## config.mk

```make
export PLATFORM = ihp-sg13g2
export DESIGN_NAME = wb_queue
export DESIGN_NICKNAME = d
export VERILOG_FILES = /design/src/rtl/wb_queue.sv
export SDC_FILE = /design/constraint.sdc
export NUM_CORES = 1
export LEC_CHECK = 0
export BUFFER_PORTS_ARGS = -buffer_cell sg13g2_buf_2
export CAP_MARGIN = 20
export CORE_UTILIZATION = 35
export DETAILED_ROUTE_END_ITERATION = 8
export PLACE_DENSITY = 0.62
export SYNTH_ARGS = -nofsm -noshare
export SYNTH_HDL_FRONTEND = slang
export SYNTH_SLANG_ARGS = --single-unit
```

## constraint.sdc

```tcl
create_clock -name clk -period 2.04 [get_ports clk]
set_clock_uncertainty 0.2 [all_clocks]
set_input_delay 0.204 -clock clk [delete_from_list [all_inputs] [get_ports clk]]
set_output_delay 0.204 -clock clk [all_outputs]
set_load 0.02 [all_outputs]
```

## src/rtl/wb_queue.sv

```systemverilog
// wb_queue: writeback queue feeding the register file write port.
// Two producers (A = ALU, B = load unit, A has priority) enqueue {rd, data}
// into an in-order circular buffer that drains one entry per cycle unless
// hold is asserted. Queued writes are forwarded to the rs1/rs2 read ports,
// youngest match first, so the datapath never sees a stale register value.
module wb_queue #(
  parameter int DEPTH = 4,
  parameter int WIDTH = 32
) (
  input  logic                     clk,
  input  logic                     r,
  input  logic                     a_valid,
  output logic                     a_ready,
  input  logic [4:0]               a_rd,
  input  logic [WIDTH-1:0]         a_data,
  input  logic                     b_valid,
  output logic                     b_ready,
  input  logic [4:0]               b_rd,
  input  logic [WIDTH-1:0]         b_data,
  input  logic                     hold,
  output logic                     wr_en,
  output logic [4:0]               wr_rd,
  output logic [WIDTH-1:0]         wr_data,
  input  logic [4:0]               rs1,
  input  logic [4:0]               rs2,
  output logic                     fwd_a_hit,
  output logic                     fwd_b_hit,
  output logic [WIDTH-1:0]         fwd_a_data,
  output logic [WIDTH-1:0]         fwd_b_data,
  output logic [$clog2(DEPTH):0]   count,
  output logic                     full,
  output logic                     empty
);

  localparam int AW = $clog2(DEPTH);
  localparam int CW = AW + 1;

  logic [4:0]       mem_rd   [DEPTH];
  logic [WIDTH-1:0] mem_data [DEPTH];
  logic [AW-1:0]    head;
  logic [AW-1:0]    tail;

  logic             take_a;
  logic             take_b;
  logic [4:0]       enq_rd;
  logic [WIDTH-1:0] enq_data;
  logic             push;
  logic             pop;

  // Status and handshake; ready depends only on the registered count, so a
  // same-cycle pop never opens a slot for a full queue.
  assign full    = (count == CW'(DEPTH));
  assign empty   = (count == '0);
  assign a_ready = !full;
  assign b_ready = !full && !a_valid;

  assign take_a   = a_valid && a_ready;
  assign take_b   = b_valid && b_ready;
  assign enq_rd   = take_a ? a_rd : b_rd;
  assign enq_data = take_a ? a_data : b_data;
  // Writes to x0 complete the handshake but are dropped here.
  assign push     = (take_a || take_b) && (enq_rd != 5'd0);

  // Drain port is driven straight from the head entry.
  assign wr_en   = !empty && !hold;
  assign pop     = wr_en;
  assign wr_rd   = empty ? '0 : mem_rd[head];
  assign wr_data = empty ? '0 : mem_data[head];

  // Pointer and occupancy registers.
  // NOTE: sequential state uses non-blocking assignments so every register
  // samples pre-edge values regardless of statement order.
  always_ff @(posedge clk or posedge r) begin
    if (r) begin
      head  <= '0;
      tail  <= '0;
      count <= '0;
    end else begin
      if (push) tail <= tail + 1'b1;
      if (pop)  head <= head + 1'b1;
      case ({push, pop})
        2'b10:   count <= count + 1'b1;
        2'b01:   count <= count - 1'b1;
        default: count <= count;
      endcase
    end
  end

  // Entry storage.
  // NOTE: the entry array has no reset; an entry is only ever observed when
  // it lies within count of head, so its power-up contents never matter.
  always_ff @(posedge clk) begin
    if (push) begin
      mem_rd[tail]   <= enq_rd;
      mem_data[tail] <= enq_data;
    end
  end

  // Forwarding: walk valid entries oldest to youngest so the youngest match
  // is the one left standing; the head entry being written still counts.
  always_comb begin
    // NOTE: every output gets a default before the loop so no path through
    // this block leaves a value held, which would otherwise infer a latch.
    logic [AW-1:0] idx;
    fwd_a_hit  = 1'b0;
    fwd_b_hit  = 1'b0;
    fwd_a_data = '0;
    fwd_b_data = '0;
    idx        = head;
    for (int i = 0; i < DEPTH; i++) begin
      idx = head + AW'(i);
      if (CW'(i) < count) begin
        if ((rs1 != 5'd0) && (mem_rd[idx] == rs1)) begin
          fwd_a_hit  = 1'b1;
          fwd_a_data = mem_data[idx];
        end
        if ((rs2 != 5'd0) && (mem_rd[idx] == rs2)) begin
          fwd_b_hit  = 1'b1;
          fwd_b_data = mem_data[idx];
        end
      end
    end
  end

endmodule
```

# Yosys cells after proc, flatten, opt, wreduce, memory -nomap -nowiden
# Memories as Yosys holds them, arrays and structs flattened.
# Index checks and enable logic that the tools add are counted.
# classes
add_sub_neg,6
magnitude_cmp,4
n_eq_ne,11
mux,39
reduce_logical,23
# ops
operator,count
$mux W32,18
$eq A5 B5 Y1,8
$mux W1,18
$reduce_bool A5 Y1,3
$logic_and A1 B1 Y1,13
$mux W5,2
$lt A1 B3 Y1 const A,2
$lt A2 B3 Y1 const A,2
$pmux W3 S2,1
$add A2 B1 Y2 const B,2
$add A2 B2 Y2 const B,2
$logic_not A1 Y1,4
$add A3 B1 Y3 const B,1
$eq A3 B3 Y1 const B,1
$logic_not A3 Y1,1
$sub A3 B1 Y3 const B,1
$eq A2 B1 Y1 const B,1
$eq A2 B2 Y1 const B,1
$reduce_bool A2 Y1,1
$logic_or A1 B1 Y1,1
# totals
reg_bits,7
ramBits,148
input_bits,89
mem_count,2
# memory_table
name,words,width,read_ports,rd_clocked_by_memory_dff,wr,line_no,source
mem_data,4,32,4,0,1,39,logic [WIDTH-1:0] mem_data [DEPTH];
mem_rd,4,5,4,0,1,38,logic [4:0] mem_rd [DEPTH];

# Logic depth before layout (Yosys ltp)
# Gate-level depths: netlist of run 1.
# An unclocked memory read counts as a cell.
# depth
depth_word,11
mapped_depth,13
ltp_nobuf,7

# Least setup slack after synthesis of run 1
# Ideal clock, no wire load.
# synth_timing
path_type,reg-to-output
startpoint,register head[0]
endpoint,output port fwd_b_data[0]
arrival_ns,1.517
required_time_ns,1.636
slack_ns,0.119
path_stages_with_launch,12
path_buffers,4
path_cell_list,dfrbpq_1 > buf_16 > buf_16 > mux4_1 > xnor2_1 > nand4_1 > a221oi_1 > buf_8 > buf_16 > a221oi_1 > nor3_2 > a21o_1
# synth_between
elab_chain_cells,11
# synth_rtl
element,line_no,source
start: declaration,40,logic [AW-1:0] head;
start signal: assignment,80,if (pop) head <= head + 1'b1;
"parallel branches: the longest is 10 deep, another holds $mem_v2 Z4 W5",-,
$mux W32 (*),112,if (CW'(i) < count) begin
end: declaration,29,"output logic [WIDTH-1:0] fwd_b_data,"
# Every way passes the cells marked *.

# Worst setup path after layout of run 1
# layout_timing
startpoint,register head[1]
endpoint,output port fwd_b_data[9]
# Same word-level chain as after synthesis.

==> impl_metrics.env, run 1 <==
export IMPL_status="finished, violations left"
export IMPL_violations="fanout limit, setup timing"
export IMPL_power_per_cell_area_nw_per_um2=798.0
export IMPL_postSynthAreaPerCell_um2=18.76
export IMPL_synth_seq_area_share_pct=31.80
export IMPL_ys_types=35
export IMPL_crit_arrival_ns=2.20
export IMPL_crit_top_cell="buf_8"
export IMPL_irDropWorstVdd_uv=11650
export IMPL_cts_buffers=49
export IMPL_hold_viol_final=0
export IMPL_first_global_vias=11930
export IMPL_ys_ff_latch=155
export IMPL_crit_path_start_kind="flip-flop"
export IMPL_place_hpwl_um=47370
export IMPL_power_total_mw=26.91
export IMPL_slew_violations=0
export IMPL_drtPass1Iterations=5
export IMPL_synthDominantCellAreaShare_pct=33.28
export IMPL_critPathSlowestCell="or4_1"
export IMPL_setup_slack_ns=-0.5690
export IMPL_crit_chain="buf_8, buf_16, buf_1, mux4_1, xnor2_1, nand4_1, or4_1, buf_8, buf_2, nor2_2, nor3_2, a21o_1, buf_8"
export IMPL_overflow=0
export IMPL_routed_wl_um=59990
export IMPL_antenna_cells=0
export IMPL_drc=0
export IMPL_cts_tree="done"
export IMPL_syn_inst=1273
export IMPL_nets=2070
export IMPL_drv_fanout=1
export IMPL_grt_max_degree=17
export IMPL_hold_slack_ns=0.01098
export IMPL_critPathRequiredTime_ns=1.64
export IMPL_start_util_pct=35.64
export IMPL_htreeDepth=5
export IMPL_clk_pin_slew_worst_paths_ns=0.03
export IMPL_leakagePower_nw=2415
export IMPL_syn_to_final_growth_pct=41.23
export IMPL_drt_iter0_drc=603
export IMPL_core_area_um2=66990
export IMPL_path_max_fanout=7
export IMPL_vias_per_cell=5.830
export IMPL_fin_tns_setup_ns=-34.38
export IMPL_antenna_found_initial=0
export IMPL_tightest_slew_ns=0.2966
export IMPL_slowest_delay_ns=0.32
export IMPL_ys_warn_count=1
export IMPL_rr_worst_depth=11
export IMPL_drive_above_1_share_pct=29.08
export IMPL_grt_pass1_wl_um=89100
export IMPL_synth_area_leaders="mux2_1 33%, dfrbpq_1 32%, mux4_1 3.5%"
export IMPL_end_kind="primary output"
export IMPL_netlist_area_um2=23880
export IMPL_io_pin_count=200
export IMPL_dr_total_vias=11570
export IMPL_cts_root_buf="buf_8"
export IMPL_place_gp_congestion=0.5247
export IMPL_die_h_um=296.2
export IMPL_dp_slack_ns=-0.3755
export IMPL_port_buffers=199
export IMPL_report_final_setup_viol=71
export IMPL_tap_cells=0
export IMPL_final_antenna_net_count=0
export IMPL_wl_per_cell_um=30.23
export IMPL_fin_crit_sh_pct=127.9
export IMPL_fmax_mhz=383.3
export IMPL_die_area_um2=87730
export IMPL_cap_violations=0
export IMPL_grtUsageTotal_pct=8.692
export IMPL_final_util_pct=50.34
export IMPL_whs_path_depth=3
export IMPL_worstSetupPathType="flip-flop to primary output"
export IMPL_cts_sinks=155
export IMPL_rsz0062_at_grt="true"
export IMPL_min_period_ns=2.609
export IMPL_fp_row_count=68
export IMPL_clockBufferDepth=3
export IMPL_relSlewSlack_pct=88.17
export IMPL_yosysTopAreaCell="mux2_1"
export IMPL_clk_latency_ns=0.37
export IMPL_hold_path_class="input port to flip-flop"
export IMPL_die_x_um=296.2
## routing by layer
metal	track usage, %	routed length, um	share of wire (%)
Metal2	22.55	33830	56
Metal3	13.13	24570	41
Metal4	0.05820	1574	2.6
Metal5	0	12	0.020
## per-stage QoR
step	area, um2	std cells
floorplan	24940	1420
global placement	28720	1831
detailed placement	28720	1831
CTS	32650	1953
global route	33720	1984
finish	33720	1984
## cells in the mapped netlist, drive strengths merged
library cell  instances
inv                  13
a21oi                41
mux4                 22
a22oi                 1
o21ai                 4
nor4                  9
nor3                 34
or4                   3
dfrbpq              155
nand2                68
nand3                33
buf                 152
mux2                438
nor2                 38
or3                   3
a221oi               35
nand2b               61
nand3b               32
tiehi                 1
nor2b                10
xor2                  9
and4                  1
and2                 34
xnor2                33
a21o                 33
nand4                10
## cells by family (layout without fill, tap and decap cells)
family | Yosys count | in the layout | share of synthesized area [%]
multiplexers | 460 | 460 | 36.79
other | 1 | 148 | 0.03040
XOR/XNOR | 42 | 42 | 2.553
AND/OR/NAND/NOR | 336 | 336 | 13.85
buffers and inverters | 165 | 729 | 8.625
AO/OA/AOI/OAI | 114 | 114 | 6.345
flip-flops | 155 | 155 | 31.80
## worst max-delay path, delay by kind of cell, from the launching register on
kind	cells	cell delay, ns
multiplexers	1	0.27
flip-flops	1	0.19
AND/OR/NAND/NOR	4	0.57
XOR/XNOR	1	0.09
buffers and inverters	6	0.57
AO/OA/AOI/OAI	1	0.15
## layout by cell type, fill, tap and decap left out, types with 33 or more instances in the layout
cell type	instances
mux2_1	438
buf_2	210
buf_1	210
buf_8	172
dfrbpq_1	153
tiehi	148
nand2_1	65
nand2b_1	61
dlygate4sd3_1	52
buf_16	39
a21oi_2	37
a221oi_1	35
nand3_1	33
xnor2_1	33
## state kept, by name, summed over array words and instances, names as in the netlist
register,cells
count,3
head,2
mem_data,128
mem_rd,20
tail,2
## where the power goes
part / internal [mW] / switching (mW)
clock network: 2.33 / 1.10
logic: 9.47 / 6.88
registers: 6.28 / 0.856
total: 18.1 / 8.83
## layout make-up
class                   instances  area [um2]
tie cells                     148        1074
repair buffers                662        9007
inverters                      13       70.76
clock inverters                 5       27.22
fillers                      3693       33270
flip-flops and latches        155        7597
clock buffers                  49        1504
multi-input cells             952       14440
## final timing paths
check | startpoint | endpoint | slack, ns
hold reg to reg | mem_data[1][13] | mem_data[1][13] | 0.13
setup / recovery | head[1] | fwd_b_data[9] | -0.57
hold / removal | a_data[16] | mem_data[2][16] | 0.01
max in group asynchronous | r | tail[1] | 1.22
setup reg to reg | count[0] | mem_data[2][14] | 0.13
min in group asynchronous | r | count[2] | 0.40
## what timing repair did
action	CTS	global route
hold endpoints to repair	99	0
setup buffers	18	35
gates resized for setup	193	96
hold buffers	52	0
pin swaps	24	39
setup endpoints to repair	97	242
Note: power is estimated with default switching activity, not from simulation.
==> run 2: changes to the inputs <==
--- a/config.mk
+++ b/config.mk
@@ -9,7 +9,10 @@
 export CAP_MARGIN = 20
 export CORE_UTILIZATION = 35
 export DETAILED_ROUTE_END_ITERATION = 8
+export GPL_ROUTABILITY_DRIVEN = 0
+export GPL_TIMING_DRIVEN = 0
 export PLACE_DENSITY = 0.62
+export RECOVER_POWER = 100
 export SYNTH_ARGS = -nofsm -noshare
 export SYNTH_HDL_FRONTEND = slang
 export SYNTH_SLANG_ARGS = --single-unit
==> impl_metrics.env, run 2 (same netlist as run 1, synthesis figures left out) <==
export IMPL_nets=2006
export IMPL_place_area_um2=27390
export IMPL_switching_power_mw=9.531
export IMPL_hold_path_class="input port to flip-flop"
export IMPL_violations="fanout limit, setup timing"
export IMPL_busiest_layer="Metal2"
export IMPL_drv_fanout=1
export IMPL_end_kind="primary output"
export IMPL_combPwrFrac_pct=63.2
export IMPL_slew_violations=0
export IMPL_clockBufferDepth=3
export IMPL_hold_viol_final=0
export IMPL_finish_instance_area_um2=35220
export IMPL_leakagePower_nw=2384
export IMPL_fin_crit_sh_pct=134.5
export IMPL_relSlewSlack_pct=86.50
export IMPL_seqPwrFrac_pct=24.6
export IMPL_r2r_end="mem_data[0][11]"
export IMPL_drt_iter0_drc=778
export IMPL_wl_metal2_um=37010
export IMPL_vias_per_cell=6.187
export IMPL_die_x_um=296.2
export IMPL_tap_cells=0
export IMPL_largest_register_ffs=128
export IMPL_whs_path_depth=3
export IMPL_io_pin_count=200
export IMPL_layout_cells_most_common="mux2_1"
export IMPL_drive_above_1_share_pct=31.61
export IMPL_r2r_slack_ns=-0.29
export IMPL_antenna_cells=0
export IMPL_worstSetupPathType="flip-flop to primary output"
export IMPL_dp_cells=1710
export IMPL_grt_util_metal4_pct=0.8197
export IMPL_hold_slack_ns=0.03099
export IMPL_first_global_vias=12240
export IMPL_cts_root_buf="buf_8"
export IMPL_p_clk_share_pct=12.1
export IMPL_path_max_fanout=8
export IMPL_cts_sinks=155
export IMPL_regMostFlops="mem_data"
export IMPL_die_area_um2=87730
export IMPL_cp_depth=14
export IMPL_syn_to_final_growth_pct=47.51
export IMPL_final_cell_mix="433 x mux2_1, 167 x buf_8, 166 x buf_2"
export IMPL_routed_wl_um=71650
export IMPL_report_final_setup_viol=220
export IMPL_min_from="b_data[2]"
export IMPL_cts_buffers=49
export IMPL_drc=0
export IMPL_final_antenna_net_count=0
export IMPL_crit_chain="buf_8, buf_16, buf_16, buf_8, buf_8, buf_2, buf_2, buf_2, buf_1, buf_4, mux2_1, mux2_1, and2_2, buf_8"
export IMPL_nFillCells=3554
export IMPL_fp_row_count=68
export IMPL_start_util_pct=35.64
export IMPL_crit_path_start_kind="flip-flop"
export IMPL_place_hpwl_um=54850
export IMPL_crit_family="buffers and inverters"
export IMPL_power_per_cell_area_nw_per_um2=807.6
export IMPL_critical_path_buf_inv_count=11
export IMPL_wl_per_cell_um=37.32
export IMPL_tightest_slew_ns=0.3385
export IMPL_fmax_mhz=364.6
export IMPL_dr_total_vias=11880
export IMPL_htreeDepth=5
export IMPL_overflow=0
export IMPL_critPathRequiredTime_ns=1.64
export IMPL_grtUsageTotal_pct=10.41
export IMPL_die_h_um=296.2
export IMPL_core_area_um2=66990
export IMPL_fin_tns_setup_ns=-74.12
export IMPL_top_regs="mem_data x128, mem_rd x20, count x3"
export IMPL_clk_latency_ns=0.38
export IMPL_cts_tree="done"
export IMPL_grt_use_metal2_pct=25.01
export IMPL_rsz0062_at_grt="true"
export IMPL_p_int_mw=18.91
export IMPL_wl_metal4_um=3072
export IMPL_critPathSlowestCell="buf_1"
export IMPL_port_buffers=188
export IMPL_antenna_found_initial=0
export IMPL_min_period_ns=2.743
export IMPL_crit_top_cell="buf_8"
export IMPL_grt_max_degree=17
export IMPL_grt_util_metal3_pct=16.62
export IMPL_slowest_delay_ns=0.20
export IMPL_stdcell_count=1920
export IMPL_irDropWorstVdd_uv=16920
export IMPL_swShare_pct=33.51
export IMPL_worstReg2RegStart="count[1]"
export IMPL_wl_metal3_um=31360
export IMPL_crit_arrival_ns=2.34
export IMPL_drtPass1Iterations=5
export IMPL_grt_pass1_wl_um=102000
export IMPL_min_to="mem_data[2][2]"
export IMPL_cap_violations=0
export IMPL_rr_worst_depth=16
export IMPL_clk_pin_slew_worst_paths_ns=0.03
export IMPL_setup_slack_ns=-0.7030
export IMPL_status="finished, violations left"
==> run 2: changes by cell type in the layout (fill, tap and decap cells not counted), sizes merged <==
cell,change
buf,-69
dlygate4sd3,+5
==> run 2: power groups by stage <==
| stage | Combinational [mW] | Sequential (mW) | Clock, mW |
|---|---|---|---|
| CTS | 17.3 | 7.00 | 3.47 |
| detailed placement | 14.0 | 7.02 | 0 |
| floorplan | 10.1 | 6.75 | 0 |
| global placement | 13.4 | 6.96 | 0 |
| global route | 19.0 | 7.15 | 3.61 |
| finish | 18.0 | 7.01 | 3.45 |
==> run 2: worst max path at each step <==
stage                       start        endpoint
after floorplan           head[0]   fwd_b_data[0]
after global placement    head[1]  fwd_a_data[24]
after detailed placement  head[1]  fwd_a_data[25]
after CTS                 head[1]  fwd_a_data[29]
after global routing      head[1]  fwd_a_data[21]
final                     head[1]   fwd_a_data[9]
==> run 2: area by class of cell <==
class	instances	area, um2	share of cell area, %
Buffer	143	2723	7.732
Timing Repair Buffer	455	7766	22.05
Inverter	13	70.76	0.2009
Multi-Input combinational cell	952	14460	41.05
Sequential cell	155	7599	21.57
Clock buffer	49	1504	4.270
Clock inverter	5	27.22	0.07727
Tie cell	148	1074	3.050
==> run 2: through the flow <==
stage | worst slack (ns) | util (%) | total power [mW]
6_report | -0.7030 | 52.58 | 28.44
5_1_grt | -0.8667 | 52.58 | 29.72
4_1_cts | -0.7462 | 51.31 | 27.76
3_5_place_dp | -1.519 | 40.88 | 21.02
3_3_place_gp | -0.4088 | 39.78 | 20.34
2_1_floorplan | 0.1189 | - | 16.89
==> run 2: metal layers <==
layer / vias to the layer above / share of wire [%]
Metal2: 5639 / 52
Metal1: 5845 / -
Metal5: - / 0.29
Metal3: 388 / 44
Metal4: 7 / 4.3
==> run 2: tightest hold or removal path, cell delays in order <==
cell and delay [ns]:
buf_2 0.05, mux2_1 0.16, mux2_1 0.12
==> run 2: timing repair <==
action | in CTS | in global routing
setup endpoints to repair | 260 | 233
endpoints found under the hold margin | 118 | 0
resized for setup | 497 | 72
setup buffers | 68 | 48
pin swaps | 79 | 41
hold buffers | 57 | 0
==> run 3: changes to the inputs <==
--- a/config.mk
+++ b/config.mk
@@ -11,7 +11,8 @@
 export DETAILED_ROUTE_END_ITERATION = 8
 export GPL_ROUTABILITY_DRIVEN = 0
 export GPL_TIMING_DRIVEN = 0
-export PLACE_DENSITY = 0.62
+export HOLD_SLACK_MARGIN = 0.12
+export PLACE_DENSITY = 0.59
 export RECOVER_POWER = 100
 export SYNTH_ARGS = -nofsm -noshare
 export SYNTH_HDL_FRONTEND = slang
==> impl_metrics.env, run 3 (same netlist as run 1, synthesis figures left out) <==
export IMPL_leakagePower_nw=2401
export IMPL_irDropWorstVdd_uv=8689
export IMPL_min_to="mem_data[1][5]"
export IMPL_r2r_end="mem_data[0][12]"
export IMPL_crit_top_cell="buf_16"
export IMPL_regMostFlops="mem_data"
export IMPL_fp_row_count=68
export IMPL_place_area_um2=27380
export IMPL_fmax_mhz=359.2
export IMPL_vias_per_cell=6.139
export IMPL_dr_total_vias=11770
export IMPL_critPathRequiredTime_ns=1.64
export IMPL_drc=0
export IMPL_cts_root_buf="buf_8"
export IMPL_nFillCells=3527
export IMPL_top_regs="mem_data x128, mem_rd x20, count x3"
export IMPL_cts_tree="done"
export IMPL_slowest_delay_ns=0.23
export IMPL_critPathSlowestCell="mux4_1"
export IMPL_wl_metal4_um=3011
export IMPL_clk_pin_slew_worst_paths_ns=0.03
export IMPL_worstSetupPathType="flip-flop to primary output"
export IMPL_crit_family="buffers and inverters"
export IMPL_layout_cells_most_common="mux2_1"
export IMPL_rsz0062_at_grt="true"
export IMPL_grt_pass1_wl_um=102000
export IMPL_io_pin_count=200
export IMPL_relSlewSlack_pct=86.43
export IMPL_clk_latency_ns=0.38
export IMPL_overflow=0
export IMPL_r2r_slack_ns=-0.25
export IMPL_drtPass1Iterations=5
export IMPL_die_area_um2=87730
export IMPL_worstReg2RegStart="count[0]"
export IMPL_final_cell_mix="433 x mux2_1, 195 x buf_8, 152 x dfrbpq_1"
export IMPL_drv_fanout=1
export IMPL_wl_metal3_um=32000
export IMPL_start_util_pct=35.64
export IMPL_cts_sinks=155
export IMPL_drt_iter0_drc=743
export IMPL_place_hpwl_um=55100
export IMPL_status="finished, violations left"
export IMPL_die_h_um=296.2
export IMPL_crit_path_start_kind="flip-flop"
export IMPL_tap_cells=0
export IMPL_wl_per_cell_um=36.89
export IMPL_power_total_mw=28.33
export IMPL_drive_above_1_share_pct=30.87
export IMPL_hold_path_class="flip-flop to flip-flop"
export IMPL_crit_arrival_ns=2.38
export IMPL_final_antenna_net_count=0
export IMPL_min_period_ns=2.784
export IMPL_wl_metal2_um=35730
export IMPL_clockBufferDepth=3
export IMPL_finish_instance_area_um2=35140
export IMPL_power_per_cell_area_nw_per_um2=806.4
export IMPL_whs_path_depth=1
export IMPL_fin_crit_sh_pct=136.5
export IMPL_violations="fanout limit, setup timing"
export IMPL_final_util_pct=52.45
export IMPL_setup_slack_ns=-0.7437
export IMPL_largest_register_ffs=128
export IMPL_antenna_found_initial=0
export IMPL_hold_viol_final=0
export IMPL_dp_cells=1709
export IMPL_htreeDepth=5
export IMPL_cap_violations=0
export IMPL_report_final_setup_viol=240
export IMPL_end_kind="primary output"
export IMPL_min_from="mem_data[1][5]"
export IMPL_nets=2004
export IMPL_critical_path_buf_inv_count=10
export IMPL_die_x_um=296.2
export IMPL_crit_chain="buf_16, buf_16, buf_16, buf_1, mux4_1, buf_1, or3_1, a221oi_1, buf_8, buf_16, buf_2, buf_8, a221oi_1, nor3_2, a21o_1, buf_2"
export IMPL_stdcell_count=1918
export IMPL_cts_buffers=49
export IMPL_slew_violations=0
export IMPL_routed_wl_um=70750
export IMPL_port_buffers=188
export IMPL_path_max_fanout=8
export IMPL_rr_worst_depth=17
export IMPL_hold_slack_ns=0.1275
export IMPL_syn_to_final_growth_pct=47.16
export IMPL_first_global_vias=12410
export IMPL_antenna_cells=0
export IMPL_core_area_um2=66990
export IMPL_tightest_slew_ns=0.3402
export IMPL_grtUsageTotal_pct=10.41
export IMPL_grt_max_degree=17
run 3: changes by cell type in the layout (fill, tap and decap cells not counted), moves of 8 or more:
cell,change
buf_1,-15
nor2_2,-11
nor2_1,+11
buf_2,-19
nand2_2,+8
nand2_1,-8
dlygate4sd3_1,+19
buf_16,-17
buf_8,+28
run 3: layer usage:
metal	GRT usage [%]	share of wire, %
Metal3	17.08	45
Metal2	24.76	50
Metal5	0	0.020
Metal4	0.5917	4.3
run 3: worst max path at each step:
stage / to / from / cells past startpoint / slack, ns
floorplan: fwd_b_data[0] / head[0] / 11 / 0.12
global placement: fwd_b_data[24] / head[0] / 12 / -0.34
detailed placement: mem_data[3][6] / count[1] / 18 / -1.57
CTS: fwd_b_data[28] / head[0] / 15 / -0.70
global route: fwd_b_data[28] / head[0] / 15 / -0.91
finish: fwd_b_data[21] / head[0] / 16 / -0.74
run 3: area by class of cell:
cell class                 count  area (um2)  area share (%)
buffer                       142        2486           7.074
multi-input combinational    952       14420           41.04
clock inverter                 5       27.22         0.07746
tie                          148        1074           3.057
clock buffer                  49        1504           4.281
inverter                      13       76.20          0.2169
timing repair buffer         454        7951           22.63
sequential                   155        7599           21.63
run 3: what timing repair did:
item / 4_1_cts / 5_1_grt
endpoints found under the setup margin: 259 / 233
resized for setup: 476 / 61
endpoints found under the hold margin: 160 / 0
cloned: 0 / 0
hold buffers: 76 / 0
pin swaps: 68 / 39
setup buffers: 68 / 21
run 3: power breakdown:
group / internal [mW] / total [mW] / switching (mW)
registers: 6.28 / 7.00 / 0.729
logic: 10.3 / 17.9 / 7.60
clock network: 2.33 / 3.45 / 1.11
run 3: stage by stage:
stage | setup TNS (ns) | setup slack [ns]
global route | -96.57 | -0.9093
finish | -68.30 | -0.7437
global placement | -20.56 | -0.3443
detailed placement | -272.57 | -1.573
floorplan | 0 | 0.1189
CTS | -46.54 | -0.6975
